### config.mk
export PLATFORM = asap7
export DESIGN_NAME = capture_seq
export DESIGN_NICKNAME = d
export VERILOG_FILES = /design/src/rtl/capture_seq.sv
export SDC_FILE = /design/constraint.sdc
export NUM_CORES = 1
export LEC_CHECK = 0
export ABC_AREA = 1
export BUFFER_PORTS_ARGS = -buffer_cell BUFx2_ASAP7_75t_R
export CORE_MARGIN = 1.5
export CORE_UTILIZATION = 59
export CORNER = TC
export DETAILED_ROUTE_END_ITERATION = 16
export MAX_ROUTING_LAYER = M5
export PLACE_DENSITY = 0.84
export SYNTH_ARGS = -nofsm -noshare
export SYNTH_HDL_FRONTEND = slang
export SYNTH_SLANG_ARGS = --single-unit
### constraint.sdc
# times in ps, capacitances in fF
create_clock -name sys_clk -period 585 [get_ports sys_clk]
set_clock_uncertainty 20 [all_clocks]
set_input_delay 58.5 -clock sys_clk [delete_from_list [all_inputs] [get_ports sys_clk]]
set_output_delay 58.5 -clock sys_clk [all_outputs]
set_load 1 [all_outputs]
### src/rtl/capture_seq.sv
// Capture sequencer: arm, pre-trigger fill, post-trigger delay over one or more
// segments, then a word-by-word readback handshake with the output sender.
module capture_seq #(
   parameter int DW  = 32,
   parameter int CW  = 18,
   parameter int SGW = 4
) (
   input  logic           sys_clk,
   input  logic           sys_rst,
   input  logic [31:0]    cfg_data,
   input  logic           wr_read,
   input  logic           wr_delay,
   input  logic           wr_segs,
   input  logic           arm,
   input  logic           run,
   input  logic           finish_now,
   input  logic           sti_valid,
   input  logic [DW-1:0]  sti_data,
   input  logic           out_busy,
   output logic           mem_wr,
   output logic [DW-1:0]  mem_wr_data,
   output logic           mem_last,
   output logic           mem_rd,
   output logic           out_send,
   output logic [SGW-1:0] seg_idx,
   output logic           armed,
   output logic           done
);

   typedef enum logic [2:0] {
      S_IDLE,
      S_SAMPLE,
      S_DELAY,
      S_READ,
      S_SEND,
      S_WAIT
   } state_t;

   state_t         state, state_nx;

   logic [CW-1:0]  read_cnt, delay_cnt;
   logic [SGW-1:0] seg_cnt;
   logic [CW-1:0]  read_act, delay_act;
   logic [SGW-1:0] seg_act;

   logic [CW-1:0]  dly_ctr, dly_ctr_nx;
   logic [CW-1:0]  rd_ctr, rd_ctr_nx;
   logic [SGW-1:0] seg_idx_nx;
   logic           wait_first, wait_first_nx;
   logic           load_act, seg_end, abort;
   logic           wr_nx, last_nx, rd_nx, send_nx, done_nx;

   // Only the low bits of the shared command bus are meaningful here.
   logic           cfg_unused;
   assign cfg_unused = ^cfg_data;

   assign armed = (state == S_SAMPLE) || (state == S_DELAY);

   // Config writes land in shadow registers; they are copied into the active set on arm.
   always_ff @(posedge sys_clk or posedge sys_rst) begin
      if (sys_rst) begin
         read_cnt  <= '0;
         delay_cnt <= '0;
         seg_cnt   <= '0;
      end else begin
         if (wr_read)  read_cnt  <= cfg_data[CW-1:0];
         if (wr_delay) delay_cnt <= cfg_data[CW-1:0];
         if (wr_segs)  seg_cnt   <= cfg_data[SGW-1:0];
      end
   end

   // NOTE: sequential state uses non-blocking assignments so every register samples pre-edge values.
   always_ff @(posedge sys_clk or posedge sys_rst) begin
      if (sys_rst) begin
         state       <= S_IDLE;
         read_act    <= '0;
         delay_act   <= '0;
         seg_act     <= '0;
         dly_ctr     <= '0;
         rd_ctr      <= '0;
         seg_idx     <= '0;
         wait_first  <= 1'b0;
         mem_wr      <= 1'b0;
         // NOTE: the data register is reset (not left free-running) so every output reads 0 in reset.
         mem_wr_data <= '0;
         mem_last    <= 1'b0;
         mem_rd      <= 1'b0;
         out_send    <= 1'b0;
         done        <= 1'b0;
      end else begin
         state      <= state_nx;
         if (load_act) begin
            read_act  <= read_cnt;
            delay_act <= delay_cnt;
            seg_act   <= seg_cnt;
         end
         dly_ctr    <= dly_ctr_nx;
         rd_ctr     <= rd_ctr_nx;
         seg_idx    <= seg_idx_nx;
         wait_first <= wait_first_nx;
         mem_wr     <= wr_nx;
         if (wr_nx) mem_wr_data <= sti_data;
         mem_last   <= last_nx;
         mem_rd     <= rd_nx;
         out_send   <= send_nx;
         done       <= done_nx;
      end
   end

   always_comb begin
      // NOTE: every signal gets a default first so no path can infer a latch.
      state_nx      = state;
      dly_ctr_nx    = dly_ctr;
      rd_ctr_nx     = rd_ctr;
      seg_idx_nx    = seg_idx;
      wait_first_nx = 1'b0;
      load_act      = 1'b0;
      seg_end       = 1'b0;
      abort         = 1'b0;
      wr_nx         = 1'b0;
      last_nx       = 1'b0;
      rd_nx         = 1'b0;
      send_nx       = 1'b0;
      done_nx       = 1'b0;

      case (state)
         S_IDLE: begin
            if (arm) begin
               state_nx   = S_SAMPLE;
               seg_idx_nx = '0;
               load_act   = 1'b1;
            end
         end
         S_SAMPLE: begin
            if (finish_now) begin
               abort = 1'b1;
            end else begin
               wr_nx = sti_valid;
               // A valid run-cycle sample is post-trigger sample 0.
               if (run) begin
                  if (sti_valid && (delay_act == '0)) begin
                     seg_end = 1'b1;
                  end else begin
                     state_nx   = S_DELAY;
                     dly_ctr_nx = sti_valid ? CW'(1) : '0;
                  end
               end
            end
         end
         S_DELAY: begin
            if (finish_now) begin
               abort = 1'b1;
            end else if (sti_valid) begin
               wr_nx = 1'b1;
               if (dly_ctr == delay_act) seg_end = 1'b1;
               else                      dly_ctr_nx = dly_ctr + 1'b1;
            end
         end
         S_READ: begin
            rd_nx    = 1'b1;
            state_nx = S_SEND;
         end
         S_SEND: begin
            send_nx       = 1'b1;
            wait_first_nx = 1'b1;
            state_nx      = S_WAIT;
         end
         S_WAIT: begin
            // The sender only sees out_send during the first WAIT cycle, so busy is meaningless there.
            if (!wait_first && !out_busy) begin
               if (rd_ctr == read_act) begin
                  done_nx  = 1'b1;
                  state_nx = S_IDLE;
               end else begin
                  rd_ctr_nx = rd_ctr + 1'b1;
                  state_nx  = S_READ;
               end
            end
         end
         default: state_nx = S_IDLE;
      endcase

      if (seg_end) begin
         if (seg_idx < seg_act) begin
            seg_idx_nx = seg_idx + 1'b1;
            state_nx   = S_SAMPLE;
         end else begin
            last_nx   = 1'b1;
            rd_ctr_nx = '0;
            state_nx  = S_READ;
         end
      end

      // Abort leaves a marker-only mem_last; the finish_now-cycle sample is not written.
      if (abort) begin
         last_nx   = 1'b1;
         rd_ctr_nx = '0;
         state_nx  = S_READ;
      end
   end

endmodule

Word-level counts from Yosys, hierarchy flattened. Index checks and enable logic that the tools add are counted. W data, S select, Z words.

Bits in registers: 160. Bits of input ports: 74. Logic and storage cells: 101.

Add/subtract/negate cells: 3. Order comparisons: 1. Eq/ne operators: 19. Muxes and demuxes: 51. Reductions and logical operators: 11.

Operators by type and width (count): $mux W18 (12); $add A18 B1 Y18 const B (2); $eq A18 B18 Y1 (2); $pmux W18 S2 (1); $mux W1 (22); $mux W3 (7); $ne A4 B4 Y1 const B (5); $logic_not A18 Y1 (1); $pmux W3 S6 (1); $mux W4 (4); $ne A2 B2 Y1 const B (6); $reduce_and A7 Y1 (1); $eq A3 B2 Y1 const B (2); $eq A3 B3 Y1 const B (2); $reduce_and A6 Y1 (1); $add A4 B1 Y4 const B (1); $lt A4 B4 Y1 (1); $mux W2 (2); $pmux W1 S2 (2); $eq A3 B1 Y1 const B (1); $logic_not A3 Y1 (1); $ne A3 B3 Y1 const B (1); $logic_and A1 B1 Y1 (2); $logic_not A1 Y1 (2); 3 further kinds (3).

Logic depth before layout (Yosys ltp). Gate-level depths: netlist of the first run.

Depth in word-level cells: 8. Gate-level depth with buffers: 12. Gate-level depth less buffers: 11.

Least setup slack after synthesis of the first run. OpenSTA, ideal clock, no wires.

Kind: register -> register. Start: reg state[0]. End: reg rd_ctr[14]. Arrival time: 313.8 ps. Slack: 232.7 ps. Cell stages (with the launch flop): 13. Path buffers: 2. Period minus slack after synthesis: 352.3 ps. Cell sequence: DFFASRHQNx1 -> NAND2x2 -> NOR2x2 -> BUFx6f -> NAND2x2 -> NOR2x2 -> NAND3x2 -> NOR2x2 -> AOI21x1 -> OAI21x1 -> BUFx6f -> NOR2x2 -> AND2x4.

Word-level cells in the longest chain between the ends: 5. Elaborated cells on any way between the ends: 10.

Ends and longest elaborated chain: start: declaration (line 39) `state_t state, state_nx;`; start signal: assignment (line 91) `state <= state_nx;`; $eq A3 B3 Y1 (line 126) `case (state)`; $mux W18 (line 126); $mux W18 (line 184) `if (seg_idx < seg_act) begin`; $mux W18 (line 183) `if (seg_end) begin`; $mux W18 * (line 195) `if (abort) begin`; via rd_ctr_nx[14] (line 47) `logic [CW-1:0] rd_ctr, rd_ctr_nx;`; end signal: assignment (line 98) `rd_ctr <= rd_ctr_nx;`; end: declaration (line 47).

Mark *: on every way through the listed nets, which the timed path passes. The rest lies on a longest branch. A chain may end at the register's enable or synchronous reset.

Worst setup path in the final report of the first run.
Start: reg state[0]. End: reg dly_ctr[5].

Word-level cells in the longest chain between the ends: 3. Elaborated cells on any way between the ends: 11.

Ends and longest elaborated chain: $eq A3 B2 Y1 / $eq A3 B1 Y1 (equally long branches) (line 126); $ne A2 B2 Y1 (no source line) / $reduce_bool A2 Y1 (equally long branches); $reduce_and A7 Y1 (no source line); end signal: assignment (line 97) `dly_ctr <= dly_ctr_nx;`; end: declaration (line 46) `logic [CW-1:0] dly_ctr, dly_ctr_nx;`.

Several ways; a longest one is shown, not always the timed one.

==> metrics.txt, run 1 <==
pin count of the biggest net entering global routing=between 90 and 100; Vias/cell=6.586; Vias=8871; cells after synthesis=about 880; Seq cells post-synth=160; Data required, critical path=636 ps; CTS H-Tree Depth=4; RePlAce Congestion=0.6023; critical path endpoint category=flip-flop; Setup Buffers After CTS=0; FF-to-FF path depth=10; HPWL after DPL=~1.7 mm; hold_buf cts=101; RSZ-0062 raised after global routing=false; drt wl/cell=about 1.9 um; final WL=2.520 mm; Max Slew Vio Count=0; status=finished, final reports clean; Core ar.=214.2 um^2; Reg2Reg Launch Point=state[0]; worst skew pair latency=between 80 and 90 ps; Final Hold Fails=0; most common cell in the netlist=DFFASRHQNx1; clk sinks=160; crit path launch type=flip-flop; CP Class=reg -> reg; Clk pin slew, worst setup/hold paths=17 ps; Max Root-Sink Buffers=2; Hold Crit Class=in -> async; Setup-failing EPs final=0; area share of the largest cell type after synthesis=47.28%; All-Layer GR Usage=between 10% and 20%; Tcrit/Tclk final=76.46%; Synth Area per Inst=0.1461 um^2; clock root buffer master=BUFx4; Pwr Density=about 8400 nW/um^2; post-synthesis sequential area ratio=47.28%; Distinct cells, synth=36; IO Port Bufs=~100; post-route insts no fill=around 1300; hold slack=1.095 ps; CTS tree=built; Rows=54; Layout Area Growth over Synthesis=21.84%; final setup TNS=0 ps; CTS-repair resized insts=0; maxcap violations=0; Arrival @ worst endpoint=roughly 500 ps; First-pass DRT Iterations=4; number of global-route vias before repair=roughly 8200; most area-hungry cell type in the Yosys netlist=DFFASRHQNx1; Leakage=102.1 nW; reg-to-reg endpoint=dly_ctr[5]; most frequent cells after synthesis=160 x DFFASRHQNx1, 148 x NOR2x1, 125 x AO21x1, 94 x INVx1; share of cells above drive strength 1=between 20 and 30%; worst vdd ir=3441 uV; Tmin final=447.3 ps; Horiz. Die Dim=17.75 um; Worst-Margin Slew=275.6 ps; crit path max fanout=22; Post-Syn Area=128.3 um^2; first-pass GRT wire length=4.098 mm; dominant synthesized flop cell=DFFASRHQNx1; Top-Level Pins=116; CTS Buf Count=17; Routed Antenna Nets=0; starting density of the core=59.91%; Worst slew margin=13.89%; Achievable Freq=roughly 2200 MHz; Post-synth ARST share=100.0%; final net count=1300; largest cells by area after synthesis=DFFASRHQNx1 47%, NOR2x1 10%, AO21x1 8.5%, OAI21x1 5.5%, XOR2x2 5.0%; die area=314.9 um^2; Synth warnings=1; Iter 0 DRT Violations=270; r2r setup slk=between 100 and 150 ps; ANT cells=0; GR Overflow Total=0; die height=17.75 um; DP Cell Count=~1200; Post-route DRC=0
-- worst max-delay path by stage --
stage                        start           end  slack [ps]  cells after the start
after global routing      state[0]    dly_ctr[5]         124                     10
after floorplan            sys_rst  delay_act[0]          72                      1
after detailed placement  state[0]    dly_ctr[5]         145                     10
final                     state[0]    dly_ctr[5]         138                     10
after CTS                 state[0]    dly_ctr[5]         143                     10
after global placement    state[0]    dly_ctr[5]         151                     10
-- critical path, cell delays in order, from the launching register on --
cell         delay (ps)
DFFASRHQNx1          87
NAND2x2              24
NOR2x2               41
NOR2x2               32
INVx3                12
AND4x1               30
NAND2x1              21
NOR2x2               50
INVx2                58
OA21x2               38
NOR2x1               10
-- cell families after synthesis --
group,count (synthesis),share of synthesized area [%]
simple gates,312,23.25
compound gates,215,16.74
flops,160,47.28
buf+inv,134,5.694
xor+xnor,56,7.001
other cells,1,0.03409
-- routing by layer --
metal	share of wire (%)	GRT usage [%]	vias up	wire (um)
M2	36	22.42	4910	907
M6	0	-	0	0
M7	0	-	-	0
M4	9.2	2.261	53	232
M1	-	-	3350	-
M5	2.0	1.865	0	51
M3	53	20.76	558	1328
-- cells in the final DEF (no fill, tap or decap), drive strengths merged --
| master | instances |
|---|---|
| BUF | 226 |
| DFFASRHQN | 160 |
| TIEHI | 160 |
| NOR2 | 154 |
| AO21 | 125 |
| INV | 107 |
| NAND2 | 62 |
| OAI21 | 60 |
| XOR2 | 40 |
| AND3 | 34 |
| AND2 | 23 |
| NAND3 | 17 |
| XNOR2 | 16 |
| OA21 | 12 |
| AOI21 | 12 |
| AND4 | 6 |
| OR3 | 6 |
| OR4 | 4 |
| NOR3 | 3 |
| CKINVDC | 3 |
| OR2 | 2 |
| AOI22 | 2 |
| AOI211 | 2 |
| AO221 | 1 |
| AO22 | 1 |
| AND5 | 1 |
-- through the flow --
step	power, W	setup slack, ps	area (um^2)	util, %
3_3_place_gp	0.001006	150.6	143.2	66.87
4_1_cts	0.001308	142.9	156.2	72.96
2_1_floorplan	0.0009343	71.51	135.2	-
5_1_grt	0.001356	124.4	156.3	72.99
6_report	0.001310	137.7	156.3	72.99
3_5_place_dp	0.001015	144.8	143.2	66.87
-- state kept, by name, summed over array words and instances, names as in the netlist --
| register | count |
|---|---|
| mem_wr | 1 |
| delay_act | 18 |
| done | 1 |
| dly_ctr | 18 |
| wait_first | 1 |
| seg_cnt | 4 |
| mem_last | 1 |
| read_act | 18 |
| read_cnt | 18 |
| rd_ctr | 18 |
| mem_rd | 1 |
| seg_act | 4 |
| mem_wr_data | 32 |
| seg_idx | 4 |
| delay_cnt | 18 |
| state | 3 |
-- layout make-up --
| class | count | area (um^2) |
|---|---|---|
| clock buffer | 20 | 3.820 |
| clock inverter | 12 | 1.852 |
| fill | 972 | 57.84 |
| inverter | 98 | 4.432 |
| multi-input combinational | 583 | 60.29 |
| sequential | 160 | 60.65 |
| tap | 108 | 3.149 |
| tie | 160 | 6.998 |
| timing repair buffer | 206 | 15.12 |
-- report_power, final --
part           switching [W]  internal [W]  leakage (nW)  total (W)
clock               0.000137      0.000146          7.14   0.000283
combinational       0.000293      0.000260          68.9   0.000553
sequential         0.0000856      0.000388          26.1   0.000473
total               0.000516      0.000795           102    0.00131
Power figures use the tool's default switching activity.
==> run 2: changes to the inputs <==
==> constraint.sdc (replaced) <==
# times in ps, capacitances in fF
create_clock -name sys_clk -period 420 [get_ports sys_clk]
set_clock_uncertainty 20 [all_clocks]
set_input_delay 42 -clock sys_clk [delete_from_list [all_inputs] [get_ports sys_clk]]
set_output_delay 42 -clock sys_clk [all_outputs]
set_load 1 [all_outputs]
==> metrics.txt, run 2 (synthesized netlist as in run 1, its figures left out) <==
Core ar.=214.2 um^2 (unchanged); Setup Buffers After CTS=0 (unchanged); die height=17.75 um (unchanged); Setup-failing EPs final=0 (unchanged); IO Port Bufs=101 (unchanged); RSZ-0062 raised after global routing=false; ANT cells=0 (unchanged); Rows=54 (unchanged); share of cells above drive strength 1=32.52% (+4.4 points); Leakage=108.7 nW (+6.4%); Top reg by flops=mem_wr_data; worst path bufs/invs=3 (+1); Tcrit/Tclk final=93.33% (+17 points); Vias/cell=6.478 (-1.6%); Clk pin slew, worst setup/hold paths=16 ps (about the same); drt wl/cell=1.896 um (+1.3%); Worst Setup EP=dly_ctr[5]; Hold Crit Class=in -> reg; slowest stage delay, CP=89 ps (+2 ps); delay-heaviest family, CP=simple AND/OR/NAND/NOR gates; RePlAce Congestion=0.6218 (+3.2%); die area=314.9 um^2 (unchanged); final WL=2.705 mm (+7.3%); First-pass DRT Iterations=4 (unchanged); Tmin final=392.0 ps (-55.29 ps); Routed Antenna Nets=0 (unchanged); GR Overflow Total=0 (unchanged); CTS tree=built; crit path launch type=flip-flop; Area after DPL=144.0 um^2 (+0.55%); crit path max fanout=13 (-41%); clk sinks=160 (unchanged); All-Layer GR Usage=13.80% (+1.1 points); commonest cells after routing, fill and taps aside=277 x BUFx2, 160 x DFFASRHQNx1, 160 x TIEHIx1; worst skew pair latency=85 ps (-2 ps); final net count=1381 (+6.2%); commonest non-fill, non-tap cell in the layout=BUFx2; Slowest cell on crit path=DFFASRHQNx1; number of global-route vias before repair=8838 (+7.2%); status=finished, final reports clean; starting density of the core=59.91% (unchanged); max reg flops=32 (unchanged); Data required, critical path=464 ps (-172 ps); Place WS=41.40 ps (-103.4 ps); Horiz. Die Dim=17.75 um (unchanged); CTS Buf Count=17 (unchanged); Achievable Freq=2551 MHz (+14%); Post-route DRC=0 (unchanged); CP Class=reg -> reg; Setup crit start=state[0]; maxcap violations=0 (unchanged); Worst slew margin=33.76% (+20 points); final setup TNS=0 ps (unchanged); Layout Area Growth over Synthesis=26.32%; CTS H-Tree Depth=4 (unchanged); Max Slew Vio Count=0 (unchanged); r2r setup slk=28 ps (-110 ps); pin count of the biggest net entering global routing=82 (-13%); reg-to-reg endpoint=dly_ctr[5]; critical path depth=10 (unchanged); FF-to-FF path depth=10 (unchanged); Iter 0 DRT Violations=169 (-37%); Max Root-Sink Buffers=2 (unchanged); PnR worst setup slack=28.02 ps (-109.7 ps); clock root buffer master=BUFx4; worst vdd ir=4725 uV (+37%); critical path endpoint category=flip-flop; Pwr Density=11750 nW/um^2 (+40%); Arrival @ worst endpoint=436 ps (-62 ps); Top-Level Pins=116 (unchanged); Reg2Reg Launch Point=state[0]; Worst-Margin Slew=212.0 ps (-63.59 ps); first-pass GRT wire length=4.449 mm (+8.6%); worst-path cell chain=INVx3 -> AND3x4 -> NOR2x2 -> INVx3 -> AND4x1 -> NAND2x1 -> NOR2x2 -> INVx2 -> OA21x2 -> NOR2x1; Vias=9244 (+4.2%); Final Total Pwr=0.001905 W (+45%); Final Hold Fails=0 (unchanged); HPWL after DPL=1.731 mm (+3.8%); Post-Layout Inst Area=162.1 um^2 (+3.7%)
## run 2: cell count changes in the layout (fill, tap and decap cells not counted)
cell and delta:
CKINVDCx6p67 -2, INVx6 -1, BUFx3 +4, BUFx6f +3
BUFx8 +2, BUFx2 +73, INVx5 +1
## run 2: repair_timing
item / in CTS / in global routing
hold buffers: 176 / 0
endpoints found under the hold margin: 157 / 0
gates resized for setup: 0 / 0
## run 2: power breakdown
part | switching [W] | leakage [nW] | internal (W) | total [W]
combinational | 0.000435 | 75.4 | 0.000417 | 0.000852
sequential | 0.000121 | 26.1 | 0.000541 | 0.000662
clock | 0.000179 | 7.17 | 0.000212 | 0.000392
## run 2: how the worst min path moves through the flow
stage                       startpoint         endpoint  depth (start not counted)
after floorplan            cfg_data[0]     delay_cnt[0]                          1
after global placement     read_cnt[9]      read_act[9]                          1
after detailed placement  delay_cnt[8]     delay_act[8]                          1
after CTS                 sti_data[19]  mem_wr_data[19]                          5
after global routing      sti_data[20]  mem_wr_data[20]                          5
final                        sti_valid       dly_ctr[0]                          5
## run 2: tightest hold or removal path: cells and delay by family
family,cells,cell delay [ps]
AND/OR/NAND/NOR,1,13
buffers and inverters,2,33
AO/OA/AOI/OAI,2,38
## run 2: through the flow
| stage | hold WS (ps) | util [%] | std cells |
|---|---|---|---|
| floorplan | 29.15 | - | 1037 |
| CTS | 4.710 | 75.67 | 1427 |
| global placement | 36.78 | 67.24 | 1220 |
| global route | 4.165 | 75.67 | 1427 |
| finish | 6.725 | 75.67 | 1427 |
| detailed placement | 36.93 | 67.24 | 1220 |
## run 2: cell type report
class / count / area (um^2)
tie: 160 / 6.998
sequential: 160 / 60.65
clock inverter: 10 / 1.137
fill: 888 / 52.09
inverter: 98 / 4.432
tap: 108 / 3.149
timing repair buffer: 287 / 21.30
clock buffer: 21 / 4.097
multi-input combinational: 583 / 60.29
## run 2: per-layer routing
| layer | vias up | wire [um] | global-route usage, % |
|---|---|---|---|
| M4 | 69 | 255 | 2.237 |
| M2 | 5075 | 930 | 23.62 |
| M1 | 3511 | - | - |
| M5 | 0 | 64 | 2.331 |
| M6 | 0 | 0 | - |
| M3 | 589 | 1454 | 23.21 |
| M7 | - | 0 | - |
==> run 3: changes to the inputs <==
--- a/config.mk
+++ b/config.mk
@@ -12,7 +12,7 @@
 export CORNER = TC
 export DETAILED_ROUTE_END_ITERATION = 16
 export MAX_ROUTING_LAYER = M5
-export PLACE_DENSITY = 0.84
+export PLACE_DENSITY = 0.82
 export SYNTH_ARGS = -nofsm -noshare
 export SYNTH_HDL_FRONTEND = slang
 export SYNTH_SLANG_ARGS = --single-unit
==> metrics.txt, run 3 (synthesized netlist as in run 1, its figures left out) <==
status=finished, final reports clean; crit path max fanout=65 (+52); commonest non-fill, non-tap cell in the layout=BUFx2; All-Layer GR Usage=13.19% (-0.61 points); r2r setup slk=16 ps (-12 ps); die height=17.75 um (unchanged); Place WS=21.48 ps (-19.92 ps); Core Util, Final=75.66% (about the same); Clk pin slew, worst setup/hold paths=16 ps (about the same); HPWL after DPL=1.708 mm (-1.4%); Comb power frac=44.7% (about the same); RSZ-0062 raised after global routing=false; final net count=1383 (+0.14%); Setup Buffers After CTS=0 (unchanged); worst vdd ir=4328 uV (-8.4%); Iter 0 DRT Violations=187 (+11%); Data required, critical path=477 ps (+12 ps); final setup TNS=0 ps (unchanged); max reg flops=32 (unchanged); Leakage=108.6 nW (about the same); Vias/cell=6.336 (-2.2%); reg-to-reg endpoint=mem_wr_data[6]; First-pass DRT Iterations=4 (unchanged); Worst slew margin=33.02% (-0.74 points); Hold Crit Class=in -> reg; ANT cells=0 (unchanged); Top reg by flops=mem_wr_data; Setup-failing EPs final=0 (unchanged); Max Slew Vio Count=0 (unchanged); GR Overflow Total=0 (unchanged); RePlAce Congestion=0.6165 (-0.85%); Tcrit/Tclk final=96.27% (+2.9 points); Worst-Margin Slew=214.3 ps (+2.367 ps); first-pass GRT wire length=4.287 mm (-3.6%); Core ar.=214.2 um^2 (unchanged); CTS Buf Count=17 (unchanged); Vias=9061 (-2.0%); drt wl/cell=1.814 um (-4.3%); hold path endpoint=seg_act[0]; clock root buffer master=BUFx4; Hold Crit Depth=4 (-1); Layout Area Growth over Synthesis=26.30% (about the same); Rows=54 (unchanged); maxcap violations=0 (unchanged); Post-route DRC=0 (unchanged); Routed Antenna Nets=0 (unchanged); number of global-route vias before repair=8609 (-2.6%); sequential share of power=35.0% (+0.3 points); Arrival @ worst endpoint=461 ps (+25 ps); Post-Layout Inst Area=162.0 um^2 (about the same); Max Root-Sink Buffers=2 (unchanged); PnR worst setup slack=15.67 ps (-12.35 ps); worst skew pair latency=85 ps (about the same); CTS H-Tree Depth=4 (unchanged); clk sinks=160 (unchanged); Achievable Freq=2473 MHz (-3.1%); internal power=0.001160 W (-0.83%); IO Port Bufs=101 (unchanged); Clock Power Share=20.3% (-0.3 points); FF-to-FF path depth=8 (-2); fillers=921 (+3.7%); Tmin final=404.3 ps (+12.35 ps); starting density of the core=59.91% (unchanged); die area=314.9 um^2 (unchanged); CP Class=reg -> reg; CTS tree=built; Reg2Reg Launch Point=state[0]; commonest cells after routing, fill and taps aside=279 x BUFx2, 160 x DFFASRHQNx1, 160 x TIEHIx1; Top-Level Pins=116 (unchanged); sw power=0.0007259 W (-1.2%); Horiz. Die Dim=17.75 um (unchanged); critical path endpoint category=flip-flop; crit path launch type=flip-flop; share of cells above drive strength 1=32.68% (+0.15 points); Area after DPL=144.1 um^2 (+0.10%); hold path startpoint=arm; pin count of the biggest net entering global routing=70 (-15%); Pwr Density=11640 nW/um^2 (-0.96%); Final Hold Fails=0 (unchanged); final WL=2.594 mm (-4.1%); Net Sw Frac=38.48% (-0.093 points)
-- run 3: cell types whose count changed in the layout (fill, tap and decap cells not counted), sizes merged --
cell  change
BUF       +3
-- run 3: worst max path at each step --
stage | start | slack (ps) | end | depth (start not counted)
after floorplan | state[0] | 68 | rd_ctr[14] | 12
after global placement | state[0] | 26 | dly_ctr[5] | 10
after detailed placement | state[0] | 21 | dly_ctr[5] | 10
after CTS | state[0] | 10 | mem_wr_data[7] | 8
after global routing | state[0] | 5 | mem_wr_data[13] | 8
final | state[0] | 16 | mem_wr_data[6] | 8
-- run 3: worst max-delay path: stages (launching register included) --
cell and delay (ps):
DFFASRHQNx1 88, INVx3 24, AND3x4 38, NOR2x2 18
NOR2x1 27, BUFx4 83, NOR2x1 31, AO21x1 28
BUFx2 20
-- run 3: layout make-up --
class | instances | area (um^2) | area share [%]
tie cells | 160 | 6.998 | 4.319
multi-input cells | 583 | 60.29 | 37.21
clock buffers | 22 | 3.937 | 2.430
repair buffers | 289 | 21.39 | 13.20
well taps | 108 | 3.149 | 1.944
clock inverters | 10 | 1.166 | 0.7199
flip-flops and latches | 160 | 60.65 | 37.43
inverters | 98 | 4.447 | 2.745
-- run 3: through the flow --
step                      hold slack, ps  total power (W)  std cells
after floorplan                    29.15         0.001300       1037
after global placement             36.74         0.001412       1223
after detailed placement           36.73         0.001424       1223
after CTS                          1.288         0.001879       1429
after global routing               1.344         0.001952       1430
final                              4.164         0.001886       1430
-- run 3: timing repair --
| item | CTS | global route |
|---|---|---|
| hold buffers | 174 | 1 |
| endpoints found under the hold margin | 141 | 5 |
| setup endpoints to repair | 0 | 30 |
| gates resized for setup | 0 | 2 |
-- run 3: power by group through the flow --
stage	Combinational [W]	Clock [W]	Sequential (W)
finish	0.000843	0.000383	0.000661
global placement	0.000749	0	0.000663
detailed placement	0.000758	0	0.000666
floorplan	0.000650	0	0.000650
CTS	0.000837	0.000383	0.000659
global route	0.000886	0.000397	0.000669
-- run 3: layer usage --
metal	vias up	routed length, um	GRT usage [%]
M6	0	0	-
M2	4930	947	23.76
M7	-	0	-
M1	3517	-	-
M3	554	1342	21.08
M5	0	66	2.369
M4	60	236	2.188
